[src/rtl/imem_loader_pkg.sv]
// Shared types for the instruction-memory loader.
// Holds the FSM state encoding and the word geometry.
package imem_loader_pkg;

    localparam int BYTES_PER_WORD = 4;
    localparam int IDX_W = $clog2(BYTES_PER_WORD);

    typedef enum logic [2:0] {
        IDLE,
        WAIT,
        WRITE,
        DONE,
        ERR
    } state_e;

endpackage

[src/rtl/imem_loader_if.sv]
// Word stream in, byte write bus out.
// The loader uses the slave side; the feeder/memory uses master.
interface imem_loader_if;

    logic        in_valid;
    logic        in_ready;
    logic [31:0] in_data;
    logic        in_last;
    logic        mem_we;
    logic [63:0] mem_adr;
    logic [7:0]  mem_wdata;

    modport master (
        output in_valid,
        output in_data,
        output in_last,
        input  in_ready,
        input  mem_we,
        input  mem_adr,
        input  mem_wdata
    );

    modport slave (
        input  in_valid,
        input  in_data,
        input  in_last,
        output in_ready,
        output mem_we,
        output mem_adr,
        output mem_wdata
    );

endinterface

[src/rtl/imem_loader.sv]
// Streams 32-bit instruction words into a byte-wide instruction
// memory, little-endian, one byte per cycle with bounds checking.
module imem_loader
    import imem_loader_pkg::*;
#(
    parameter int unsigned SIZE = 256
) (
    input  logic             clk,
    input  logic             rst,
    input  logic             start,
    input  logic [63:0]      base_adr,
    imem_loader_if.slave     bus,
    output logic             busy,
    output logic             done,
    output logic             error,
    output logic [15:0]      word_count
);

    localparam logic [64:0] LIM = 65'(SIZE) - 65'd1;
    localparam logic [IDX_W-1:0] LAST_IDX = IDX_W'(BYTES_PER_WORD - 1);

    state_e            state_q, state_d;
    logic [63:0]       ptr_q, ptr_d;
    logic [31:0]       word_q, word_d;
    logic              last_q, last_d;
    logic [IDX_W-1:0]  idx_q, idx_d;
    logic [15:0]       cnt_q, cnt_d;
    logic              err_q, err_d;
    logic [64:0]       end_adr;
    logic              we;

    // 65-bit sum so a pointer near 2^64 cannot wrap past the check
    assign end_adr = {1'b0, ptr_q} + 65'(BYTES_PER_WORD - 1);

    always_comb begin
        state_d = state_q;
        ptr_d   = ptr_q;
        word_d  = word_q;
        last_d  = last_q;
        idx_d   = idx_q;
        cnt_d   = cnt_q;
        err_d   = err_q;
        unique case (state_q)
            IDLE, ERR: begin
                if (start) begin
                    if (base_adr[1:0] != 2'b00) begin
                        state_d = ERR;
                        err_d   = 1'b1;
                    end else begin
                        ptr_d   = base_adr;
                        cnt_d   = '0;
                        err_d   = 1'b0;
                        state_d = WAIT;
                    end
                end
            end
            WAIT: begin
                if (bus.in_valid) begin
                    word_d = bus.in_data;
                    last_d = bus.in_last;
                    idx_d  = '0;
                    if (end_adr > LIM) begin
                        state_d = ERR;
                        err_d   = 1'b1;
                    end else begin
                        state_d = WRITE;
                    end
                end
            end
            WRITE: begin
                idx_d = idx_q + 1'b1;
                if (idx_q == LAST_IDX) begin
                    ptr_d   = ptr_q + 64'(BYTES_PER_WORD);
                    cnt_d   = (cnt_q == 16'hFFFF) ? cnt_q : cnt_q + 16'd1;
                    state_d = last_q ? DONE : WAIT;
                end
            end
            DONE: state_d = IDLE;
            default: state_d = IDLE;
        endcase
    end

    always_ff @(posedge clk) begin
        if (rst) begin
            state_q <= IDLE;
            ptr_q   <= '0;
            word_q  <= '0;
            last_q  <= 1'b0;
            idx_q   <= '0;
            cnt_q   <= '0;
            err_q   <= 1'b0;
        end else begin
            state_q <= state_d;
            ptr_q   <= ptr_d;
            word_q  <= word_d;
            last_q  <= last_d;
            idx_q   <= idx_d;
            cnt_q   <= cnt_d;
            err_q   <= err_d;
        end
    end

    // Reset kills the strobe in the same cycle so the edge that
    // samples rst never commits a byte.
    assign we            = (state_q == WRITE) && !rst;
    assign bus.mem_we    = we;
    assign bus.mem_adr   = we ? ptr_q + 64'(idx_q) : '0;
    assign bus.mem_wdata = we ? word_q[{idx_q, 3'b000} +: 8] : '0;
    assign bus.in_ready  = (state_q == WAIT);

    assign busy       = (state_q == WAIT) || (state_q == WRITE);
    assign done       = (state_q == DONE);
    assign error      = err_q;
    assign word_count = cnt_q;

endmodule

[src/flat_wrapper.sv]
// flat-port wrapper written by rule: the top's interface ports become plain ports
module imem_loader_flat import imem_loader_pkg::*;
#(
    parameter int unsigned SIZE = 256
)
  (clk, rst, start, base_adr, busy, done, error, word_count, bus_in_valid, bus_in_data, bus_in_last, bus_in_ready, bus_mem_we, bus_mem_adr, bus_mem_wdata);
  imem_loader_if bus_i ();
  input  logic clk;
  input  logic rst;
  input  logic start;
  input  logic [63:0] base_adr;
  output logic busy;
  output logic done;
  output logic error;
  output logic [15:0] word_count;
  input wire logic [$bits(bus_i.in_valid)-1:0] bus_in_valid;
  input wire logic [$bits(bus_i.in_data)-1:0] bus_in_data;
  input wire logic [$bits(bus_i.in_last)-1:0] bus_in_last;
  output wire logic [$bits(bus_i.in_ready)-1:0] bus_in_ready;
  output wire logic [$bits(bus_i.mem_we)-1:0] bus_mem_we;
  output wire logic [$bits(bus_i.mem_adr)-1:0] bus_mem_adr;
  output wire logic [$bits(bus_i.mem_wdata)-1:0] bus_mem_wdata;
  assign bus_i.in_valid = bus_in_valid;
  assign bus_i.in_data = bus_in_data;
  assign bus_i.in_last = bus_in_last;
  assign bus_in_ready = bus_i.in_ready;
  assign bus_mem_we = bus_i.mem_we;
  assign bus_mem_adr = bus_i.mem_adr;
  assign bus_mem_wdata = bus_i.mem_wdata;
  imem_loader #(.SIZE(SIZE)) u_core (.clk(clk), .rst(rst), .start(start), .base_adr(base_adr), .bus(bus_i), .busy(busy), .done(done), .error(error), .word_count(word_count));
endmodule
[config.mk]
export PLATFORM = asap7
export DESIGN_NAME = imem_loader_flat
export DESIGN_NICKNAME = d
export VERILOG_FILES = /design/src/rtl/imem_loader_pkg.sv /design/src/rtl/imem_loader_if.sv /design/src/rtl/imem_loader.sv /design/src/flat_wrapper.sv
export SDC_FILE = /design/constraint.sdc
export NUM_CORES = 1
export LEC_CHECK = 0
export BUFFER_PORTS_ARGS = -buffer_cell BUFx2_ASAP7_75t_R
export CORE_UTILIZATION = 30
export CORNER = WC
export CTS_CLUSTER_DIAMETER = 50
export CTS_CLUSTER_SIZE = 30
export DETAILED_ROUTE_END_ITERATION = 16
export HOLD_SLACK_MARGIN = 15.0
export PLACE_DENSITY = 0.52
export SLEW_MARGIN = 20
export SYNTH_ARGS = -nofsm -noshare
export SYNTH_HDL_FRONTEND = slang
export SYNTH_SLANG_ARGS = --single-unit
export TNS_END_PERCENT = 20
[constraint.sdc]
# times in ps, capacitances in fF
create_clock -name clk -period 2020 [get_ports clk]
set_clock_uncertainty 10 [all_clocks]
set_input_delay 0 -clock clk [delete_from_list [all_inputs] [get_ports clk]]
set_output_delay 0 -clock clk [all_outputs]
set_load 0.5 [all_outputs]
==> metrics, run 1 <==
nets@finish 1,861; CTS buffer count 17; max cap viols 0; Final Max Tran Viols 0; TritonCTS clock tree done; total wire length 5310 um; cells on worst reg2reg path 11; Post-DP HPWL 3840 um; Initial Util 30.3%; CP arrival 952 ps; syn avg cell area 0.110 um2; hold path depth 7; Worst Max-Slew Pin Slew 240 ps; Crit path buffers/inverters 3; Netlist cell types 40; hold crit path type input port to register; Core ar. 503 um2; setup bufs post-CTS 0; Synth Register Bits 119; IO buf count 193; outcome finished, final reports clean; share of the synthesized area in the top cell type 22.8%; Hold Fails Final Rpt 0; final setup vio count 0; global-route wire length before repair 7790 um; clk buf depth 2; Worst Hold Launch base_adr[22]; final core utilization 38.1%; Critical Path Fanout Max 34; Seq/Total Area, Yosys 22.8%; final worst path period need 962 ps; CP most frequent cell OR3x1; Synth Cell Area 152 um2; Syn-to-layout area delta 25.9%; via count 14,888; DR WL/cell 2.74 um; CP Class register to output port; GPL Wtd Cong 0.605; Top Ports 194; YS warnings 1; remaining routing DRC violations 0; share of cells above drive strength 1 46.5%; Initial DRC Count 308; TNS Setup 0 ps; Initial DRT Pass Iterations 4; CP endpoint kind output port; clock root cell BUFx8; setup repair after global routing missed its margin false; # resized after CTS 0; critical path data required time 2010 ps; Slew HR 25.1%; htree depth 4; reg-to-reg startpoint u_core.state_q[2]; Setup crit start kind register; vias per cell 7.68; Synthesized Nets 1,489; Post-synth top flop DFFHQNx1; Vert. Die Dim 24.5 um; Clk Latency, worst-skew pair 117 ps; Pleak 2570 nW; die area 602 um2; peak supply drop 464 uV; Yosys top cell by area DFFHQNx1; total congestion overflow 0; Hold WS 17.6 ps; CTS clock-pin slew for the worst setup and hold paths 21 ps; ant diodes 0; Synth area leaders DFFHQNx1, BUFx2, AO21x1, NAND2x1, OR3x1; cell area after layout 192 um2; fmax 1040 MHz; Core Rows 83; pin count of the biggest net entering global routing 75; WP depth 11; Placed Instance Area 158 um2; crit-path cells INVx1, FAx1, BUFx2, OR3x1, OR2x2, OR3x1, OR3x1, OR2x2, NAND2x1, AND3x1, BUFx2; Syn Inst Count 1,387; crit path from u_core.idx_q[1]; critical path's top delay family simple AND/OR/NAND/NOR gates; Total GRT Usage 10.4%; vias in the first global route 13,648; Synth async-reset ratio 0%; CTS Sinks 119; hold buffers post-CTS 321; Die W 24.5 um; crit share post-route 47.6%; PwrDens 1260 nW/um2; slowest CP cell DFFHQNx2; Routed Antenna Nets 0; Crit path largest cell delay 178 ps
==> final timing paths <==
| kind | end | slack, ps |
|---|---|---|
| min reg2reg | u_core.ptr_q[1] | 89 |
| max | bus_mem_adr[61] | 1058 |
| max reg2reg | u_core.ptr_q[16] | 1139 |
| min | u_core.ptr_q[22] | 18 |
==> stage by stage <==
step	worst slack, ps	total power [mW]	instances
after floorplan	1277	0.137	1387
after global placement	1190	0.144	1570
after detailed placement	1182	0.145	1570
after CTS	1061	0.241	1923
after global routing	1023	0.249	1938
final	1058	0.242	1938
==> area by class of cell <==
type / instances / area [um2]
flip-flops and latches: 119 / 34.7
multi-input cells: 964 / 98.2
clock inverters: 14 / 2.97
well taps: 166 / 4.84
fillers: 2648 / 312
inverters: 115 / 5.06
repair buffers: 542 / 40.2
clock buffers: 18 / 5.74
==> worst min-delay path, delay by kind of cell <==
kind	cells	cell delay [ps]
and+or+nand+nor	1	15
buffers and inverters	4	105
AOI/OAI and AO/OA	2	43
==> where the power goes <==
group	switching, mW	total [mW]	internal [mW]
combinational	0.0342	0.0776	0.0414
sequential	0.0129	0.0792	0.0660
clock	0.0334	0.0857	0.0521
total	0.0804	0.242	0.159
==> logic make-up (layout without fill, tap and decap cells) <==
family,count (synthesis),in the layout,synth area share [%]
and+or+nand+nor,549,549,33.5
buffers and inverters,304,689,12.7
DFF,119,119,22.8
xor gates and xnor gates,28,28,2.97
adders and majority gates,1,1,0.134
AOI/OAI and AO/OA,386,386,27.9
==> synth_stat cells, drive strengths merged (5+ instances only) <==
cell type and instances:
AND2 47, AO221 19, OA211 67, OAI22 5, AO21 111, OA21 43, NAND2 105, BUF 189
OR5 16, AOI22 6, XOR2 11, AO22 5, NOR3 10, OR2 44, AOI21 33, OR4 81
XNOR2 17, AO32 41, AND3 88, OAI21 48, NOR2 56, INV 115, OA22 5, OR3 94
DFFHQN 119
==> state kept, by name, summed over array words and instances (netlist names) <==
register,flops
u_core.idx_q,2
u_core.last_q,1
u_core.error,1
u_core.state_q,3
u_core.word_q,32
u_core.word_count,16
u_core.ptr_q,64
==> placed cells by master, fill, tap and decap left out, types with 2 or more instances in the layout <==
master,n
BUFx2,535
DFFHQNx1,118
INVx1,114
AO21x1,111
NAND2x1,105
OR3x1,94
AND3x1,87
OR4x1,70
OA211x2,67
NOR2x1,56
OAI21x1,48
AND2x2,47
OR2x2,43
OA21x2,43
AO32x1,41
AOI21x1,33
AO221x1,19
BUFx16f,16
OR5x1,15
XNOR2x2,15
OR4x2,11
XOR2x2,11
NOR3x1,10
AOI22x1,6
OAI22x1,5
OA22x2,5
AO22x1,5
CKINVDCx5p33,5
AND4x1,4
INVx3,3
AND5x1,3
INVx6,3
XNOR2x1,2
INVx5,2
BUFx10,2
BUFx5,2
==> metal layers <==
layer	vias to the layer above	global-route usage [%]	wire [um]
M1	5627	-	-
M2	8136	22.8	2010
M3	979	22.1	2680
M4	144	3.22	500
M5	2	1.88	116
M6	0	0	4
M7	-	0	0
No activity file was read; power rests on OpenSTA's default activity.
==> inputs of run 2 (changes only) <==
--- a/config.mk
+++ b/config.mk
@@ -12,7 +12,7 @@
 export CTS_CLUSTER_SIZE = 30
 export DETAILED_ROUTE_END_ITERATION = 16
 export HOLD_SLACK_MARGIN = 15.0
-export PLACE_DENSITY = 0.52
+export PLACE_DENSITY = 0.53
 export SLEW_MARGIN = 20
 export SYNTH_ARGS = -nofsm -noshare
 export SYNTH_HDL_FRONTEND = slang
==> constraint.sdc (replaced) <==
# times in ps, capacitances in fF
create_clock -name clk -period 810 [get_ports clk]
set_clock_uncertainty 10 [all_clocks]
set_input_delay 0 -clock clk [delete_from_list [all_inputs] [get_ports clk]]
set_output_delay 0 -clock clk [all_outputs]
set_load 0.5 [all_outputs]
==> metrics, run 2 (synthesis gave the netlist of run 1 again) <==
Initial DRT Pass Iterations 4 (unchanged); WL M4 593 um (was 500 um); nets@finish 1,938 (was 1,861); DR WL M3 2750 um (was 2680 um); Hold WS 17.0 ps (was 17.6 ps); crit share post-route 99.1%; via count 15,570 (was 14,888); final setup vio count 0 (unchanged); final worst path period need 803 ps; Final Max Tran Viols 0 (unchanged); CP endpoint kind output port (unchanged); CP arrival 793 ps (was 952 ps); Worst Max-Slew Pin Slew 218 ps (was 240 ps); Pleak 2690 nW (was 2570 nW); commonest non-fill, non-tap cell in the layout BUFx2 (unchanged); TritonCTS clock tree done (unchanged); slowest CP cell DFFHQNx1 (was DFFHQNx2); Die W 24.5 um (unchanged); vias in the first global route 14,036 (was 13,648); GPL Wtd Cong 0.615 (was 0.605); htree depth 4 (unchanged); Layout Cells excl Fill 2,015 (was 1,938); Placed Cells 1,644 (was 1,570); Slew HR 31.7% (was 25.1%); DRT M2 WL 2030 um (was 2010 um); Critical Path Fanout Max 8 (was 34); Vert. Die Dim 24.5 um (unchanged); crit path from u_core.ptr_q[19] (was u_core.idx_q[1]); FF-to-FF End u_core.state_q[1] (was u_core.ptr_q[16]); share of cells above drive strength 1 48.9% (was 46.5%); IO buf count 193 (unchanged); Post-DP HPWL 4030 um (was 3840 um); vias per cell 7.73 (was 7.68); Crit path largest cell delay 113 ps (was 178 ps); Routed Antenna Nets 0 (unchanged); cell area after layout 198 um2 (was 192 um2); CP Class register to output port (unchanged); total power 0.623 mW (was 0.242 mW); Setup crit start kind register (unchanged); DR WL/cell 2.74 um (about the same); max cap viols 0 (unchanged); Hold Fails Final Rpt 0 (unchanged); total wire length 5520 um (was 5310 um); CTS buffer count 17 (unchanged); CP most frequent cell OR3x1 (unchanged); clk buf depth 2 (unchanged); Total GRT Usage 10.7% (was 10.4%); Syn-to-layout area delta 29.8% (was 25.9%); Initial DRC Count 374 (was 308); reg-to-reg startpoint u_core.ptr_q[46] (was u_core.state_q[2]); CTS Sinks 119 (unchanged); remaining routing DRC violations 0 (unchanged); global-route wire length before repair 8060 um (was 7790 um); ant diodes 0 (unchanged); critical path's top delay family simple AND/OR/NAND/NOR gates (unchanged); Largest Register u_core.ptr_q (unchanged); hold crit path type input port to register (unchanged); die area 602 um2 (unchanged); Core ar. 503 um2 (unchanged); critical path data required time 800 ps (was 2010 ps); crit-path cells OR4x2, BUFx2, OR3x2, OR4x1, OR3x1, OR3x1, OR3x1, NAND2x1, OA211x2, BUFx2 (was INVx1, FAx1, BUFx2, OR3x1, OR2x2, OR3x1, OR3x1, OR2x2, NAND2x1, AND3x1, BUFx2); CTS clock-pin slew for the worst setup and hold paths 20 ps (was 21 ps); setup repair after global routing missed its margin true (was false); Clk Latency, worst-skew pair 116 ps (was 117 ps); Crit path buffers/inverters 2 (was 3); clock root cell BUFx8 (unchanged); peak supply drop 1560 uV (was 464 uV); total congestion overflow 0 (unchanged); final core utilization 39.3% (was 38.1%); pin count of the biggest net entering global routing 86 (was 75); WP depth 10 (was 11); r2r setup slk 43 ps (was 1139 ps); number of flip-flops in the largest register 64 (unchanged); PwrDens 3150 nW/um2 (was 1260 nW/um2); Critical Path End bus_mem_adr[50] (was bus_mem_adr[61]); outcome finished, final reports clean (unchanged); Top Ports 194 (unchanged); Initial Util 30.3% (unchanged); fmax 1250 MHz; Placed Instance Area 164 um2 (was 158 um2); Core Rows 83 (unchanged); cells on worst reg2reg path 10 (was 11); commonest non-fill, non-tap cells in the layout BUFx2, DFFHQNx1, INVx1 (unchanged)
==> run 2: metrics by stage <==
stage	worst slack (ps)	setup TNS (ps)
after detailed placement	54.5	0
after global placement	56.8	0
after global routing	-7.12	-11.9
after floorplan	67.2	0
after CTS	0.588	0
final	7.26	0
==> run 2: worst min path at each step <==
stage | from | to | slack, ps | cells after the start
after floorplan | rst | u_core.ptr_q[63] | 5 | 2
after global placement | bus_in_data[14] | u_core.word_q[14] | 46 | 2
after detailed placement | bus_in_data[17] | u_core.word_q[17] | 46 | 2
after CTS | bus_in_data[4] | u_core.word_q[4] | 16 | 6
after global routing | bus_in_data[4] | u_core.word_q[4] | 17 | 6
final | rst | u_core.word_count[13] | 17 | 5
==> run 2: routing by layer <==
metal	track usage [%]	share of wire, %	up-vias
M2	23.4	37	8493
M7	0	0	-
M3	22.5	50	1130
M6	0	0	0
M1	-	-	5780
M4	3.90	11	165
M5	2.33	2.6	2
==> run 2: repair_timing <==
item | 4_1_cts | 5_1_grt
hold buffers | 331 | 0
pin swaps | 1 | 2
setup buffers | 1 | 7
gates resized for setup | 2 | 4
setup endpoints to repair | 2 | 4
hold endpoints to repair | 109 | 0
==> run 2: where the power goes <==
part	internal (mW)	switching (mW)
combinational	0.108	0.103
sequential	0.164	0.0174
clock	0.143	0.0842
==> run 2: worst reg2reg max path: cells and delay by family (launching register included) <==
| kind | cells | stage delay [ps] |
|---|---|---|
| AND/OR/NAND/NOR | 8 | 549 |
| flip-flops | 1 | 106 |
| AO/OA/AOI/OAI | 1 | 43 |
| XOR/XNOR | 1 | 35 |
==> run 2: area by class of cell <==
cell class                      count  area [um2]
Multi-Input combinational cell    964        98.3
Timing Repair Buffer              619        45.5
Tap cell                          166        4.84
Fill cell                        2715         306
Clock buffer                       20        6.39
Clock inverter                     12        2.89
Inverter                          115        5.06
Sequential cell                   119        34.7
==> inputs of run 3 (changes only) <==
--- a/config.mk
+++ b/config.mk
@@ -13,6 +13,7 @@
 export DETAILED_ROUTE_END_ITERATION = 16
 export HOLD_SLACK_MARGIN = 15.0
 export PLACE_DENSITY = 0.53
+export RECOVER_POWER = 100
 export SLEW_MARGIN = 20
 export SYNTH_ARGS = -nofsm -noshare
 export SYNTH_HDL_FRONTEND = slang
==> constraint.sdc (replaced) <==
# times in ps, capacitances in fF
create_clock -name clk -period 810 [get_ports clk]
set_clock_uncertainty 10 [all_clocks]
set_input_delay 81 -clock clk [delete_from_list [all_inputs] [get_ports clk]]
set_output_delay 81 -clock clk [all_outputs]
set_load 0.5 [all_outputs]
==> metrics, run 3 (synthesis gave the netlist of run 1 again) <==
Top Ports 194 (unchanged); nets@finish 1,709 (was 1,938); Setup crit start kind register (unchanged); critical path data required time 719 ps (was 800 ps); Worst Max-Slew Pin Slew 437 ps (was 218 ps); Slew HR -36.4% (was 31.7%); Initial DRC Count 424 (was 374); Post-DP HPWL 4020 um (was 4030 um); Syn-to-layout area delta 18.8% (was 29.8%); Core ar. 503 um2 (unchanged); vias per cell 8.18 (was 7.73); pin count of the biggest net entering global routing 70 (was 86); CTS buffer count 17 (unchanged); final worst path period need 810 ps (was 803 ps); total congestion overflow 0 (unchanged); Layout fillers 2,545 (was 2,715); global-route wire length before repair 7870 um (was 8060 um); outcome finished with violations (was finished, final reports clean); clk buf depth 2 (unchanged); Hold Fails Final Rpt 0 (unchanged); clock root cell BUFx8 (unchanged); pre-CTS setup slack 59.2 ps (was 54.5 ps); crit share post-route 99.9% (was 99.1%); violated checks slew limit; Final Max Tran Viols 116 (was 0); CP endpoint kind output port (unchanged); commonest non-fill, non-tap cells in the layout BUFx2, DFFHQNx1, INVx1 (unchanged); Vert. Die Dim 24.5 um (unchanged); ant diodes 0 (unchanged); TritonCTS clock tree done (unchanged); GPL Wtd Cong 0.625 (was 0.615); Routed Antenna Nets 0 (unchanged); share of cells above drive strength 1 41.8% (was 48.9%); final setup vio count 0 (unchanged); register area 34.7 um2 (about the same); Largest Register u_core.ptr_q (unchanged); CP Class register to output port (unchanged); vias in the first global route 12,930 (was 14,036); Clk Latency, worst-skew pair 117 ps (was 116 ps); die area 602 um2 (unchanged); Hold WS 19.4 ps (was 17.0 ps); Core Rows 83 (unchanged); DR WL/cell 3.08 um (was 2.74 um); via count 14,617 (was 15,570); CP arrival 719 ps (was 793 ps); multi-input logic area 98.4 um2 (was 98.3 um2); final core utilization 36.0% (was 39.3%); htree depth 4 (unchanged); total wire length 5510 um (was 5520 um); Pleak 2450 nW (was 2690 nW); setup repair after global routing missed its margin true (unchanged); CTS clock-pin slew for the worst setup and hold paths 20 ps (about the same); Initial Util 30.3% (unchanged); Critical Path Fanout Max 7 (was 8); max cap viols 0 (unchanged); Die W 24.5 um (unchanged); hold crit path type input port to register (unchanged); Initial DRT Pass Iterations 4 (unchanged); final setup margin 0.462 ps (was 7.26 ps); peak supply drop 1710 uV (was 1560 uV); fmax 1240 MHz (was 1250 MHz); commonest non-fill, non-tap cell in the layout BUFx2 (unchanged); PwrDens 3280 nW/um2 (was 3150 nW/um2); number of flip-flops in the largest register 64 (unchanged); r2r setup slk 4 ps (was 43 ps); remaining routing DRC violations 0 (unchanged); CTS Sinks 119 (unchanged); IO buf count 193 (unchanged); Total GRT Usage 10.7% (about the same)
-- run 3: report_power, final --
| group | switching [mW] | internal, mW |
|---|---|---|
| clock | 0.0857 | 0.132 |
| sequential | 0.0136 | 0.164 |
| combinational | 0.102 | 0.0934 |
| total | 0.201 | 0.390 |
-- run 3: cell type report --
| cell class | count | share of cell area [%] |
|---|---|---|
| Clock inverter | 13 | 1.76 |
| Multi-Input combinational cell | 964 | 54.3 |
| Tap cell | 166 | 2.67 |
| Inverter | 115 | 2.80 |
| Sequential cell | 119 | 19.2 |
| Timing Repair Buffer | 390 | 16.0 |
| Clock buffer | 19 | 3.24 |
-- run 3: path summary, 6_finish.rpt --
| kind | depth (start not counted) | start | end |
|---|---|---|---|
| setup reg to reg | 13 | u_core.ptr_q[5] | u_core.state_q[1] |
| hold / removal | 4 | base_adr[22] | u_core.ptr_q[22] |
| hold reg to reg | 1 | u_core.ptr_q[1] | u_core.ptr_q[1] |
| setup / recovery | 9 | u_core.ptr_q[26] | bus_mem_adr[62] |
-- run 3: worst max-delay path, stage by stage (launching register included) --
cell and delay (ps):
DFFHQNx1 108, OR4x1 76, OR3x2 79, OR4x1 79, OR2x2 48, OR5x1 80, OR2x2 45, NAND2x1 18
AND3x1 40, BUFx3 27
-- run 3: routing by layer --
metal | routed length, um | GRT usage (%)
M2 | 2070 | 24.0
M3 | 2680 | 21.6
M4 | 595 | 3.72
M5 | 160 | 2.45
M7 | 0 | 0
M6 | 0 | 0
-- run 3: timing repair --
item	4_1_cts	5_1_grt
endpoints found under the setup margin	11	15
resized for setup	10	9
pin swaps	19	11
hold endpoints to repair	47	0
hold buffers	47	0
setup buffers	54	8
-- run 3: through the flow --
| step | cells | instance area, um2 | total power, mW | TNS (ps) |
|---|---|---|---|---|
| floorplan | 1387 | 152 | 0.340 | 0 |
| global placement | 1645 | 164 | 0.366 | 0 |
| detailed placement | 1645 | 164 | 0.366 | 0 |
| CTS | 1778 | 181 | 0.590 | -0.608 |
| global route | 1786 | 181 | 0.609 | -67.4 |
| finish | 1786 | 181 | 0.593 | 0 |
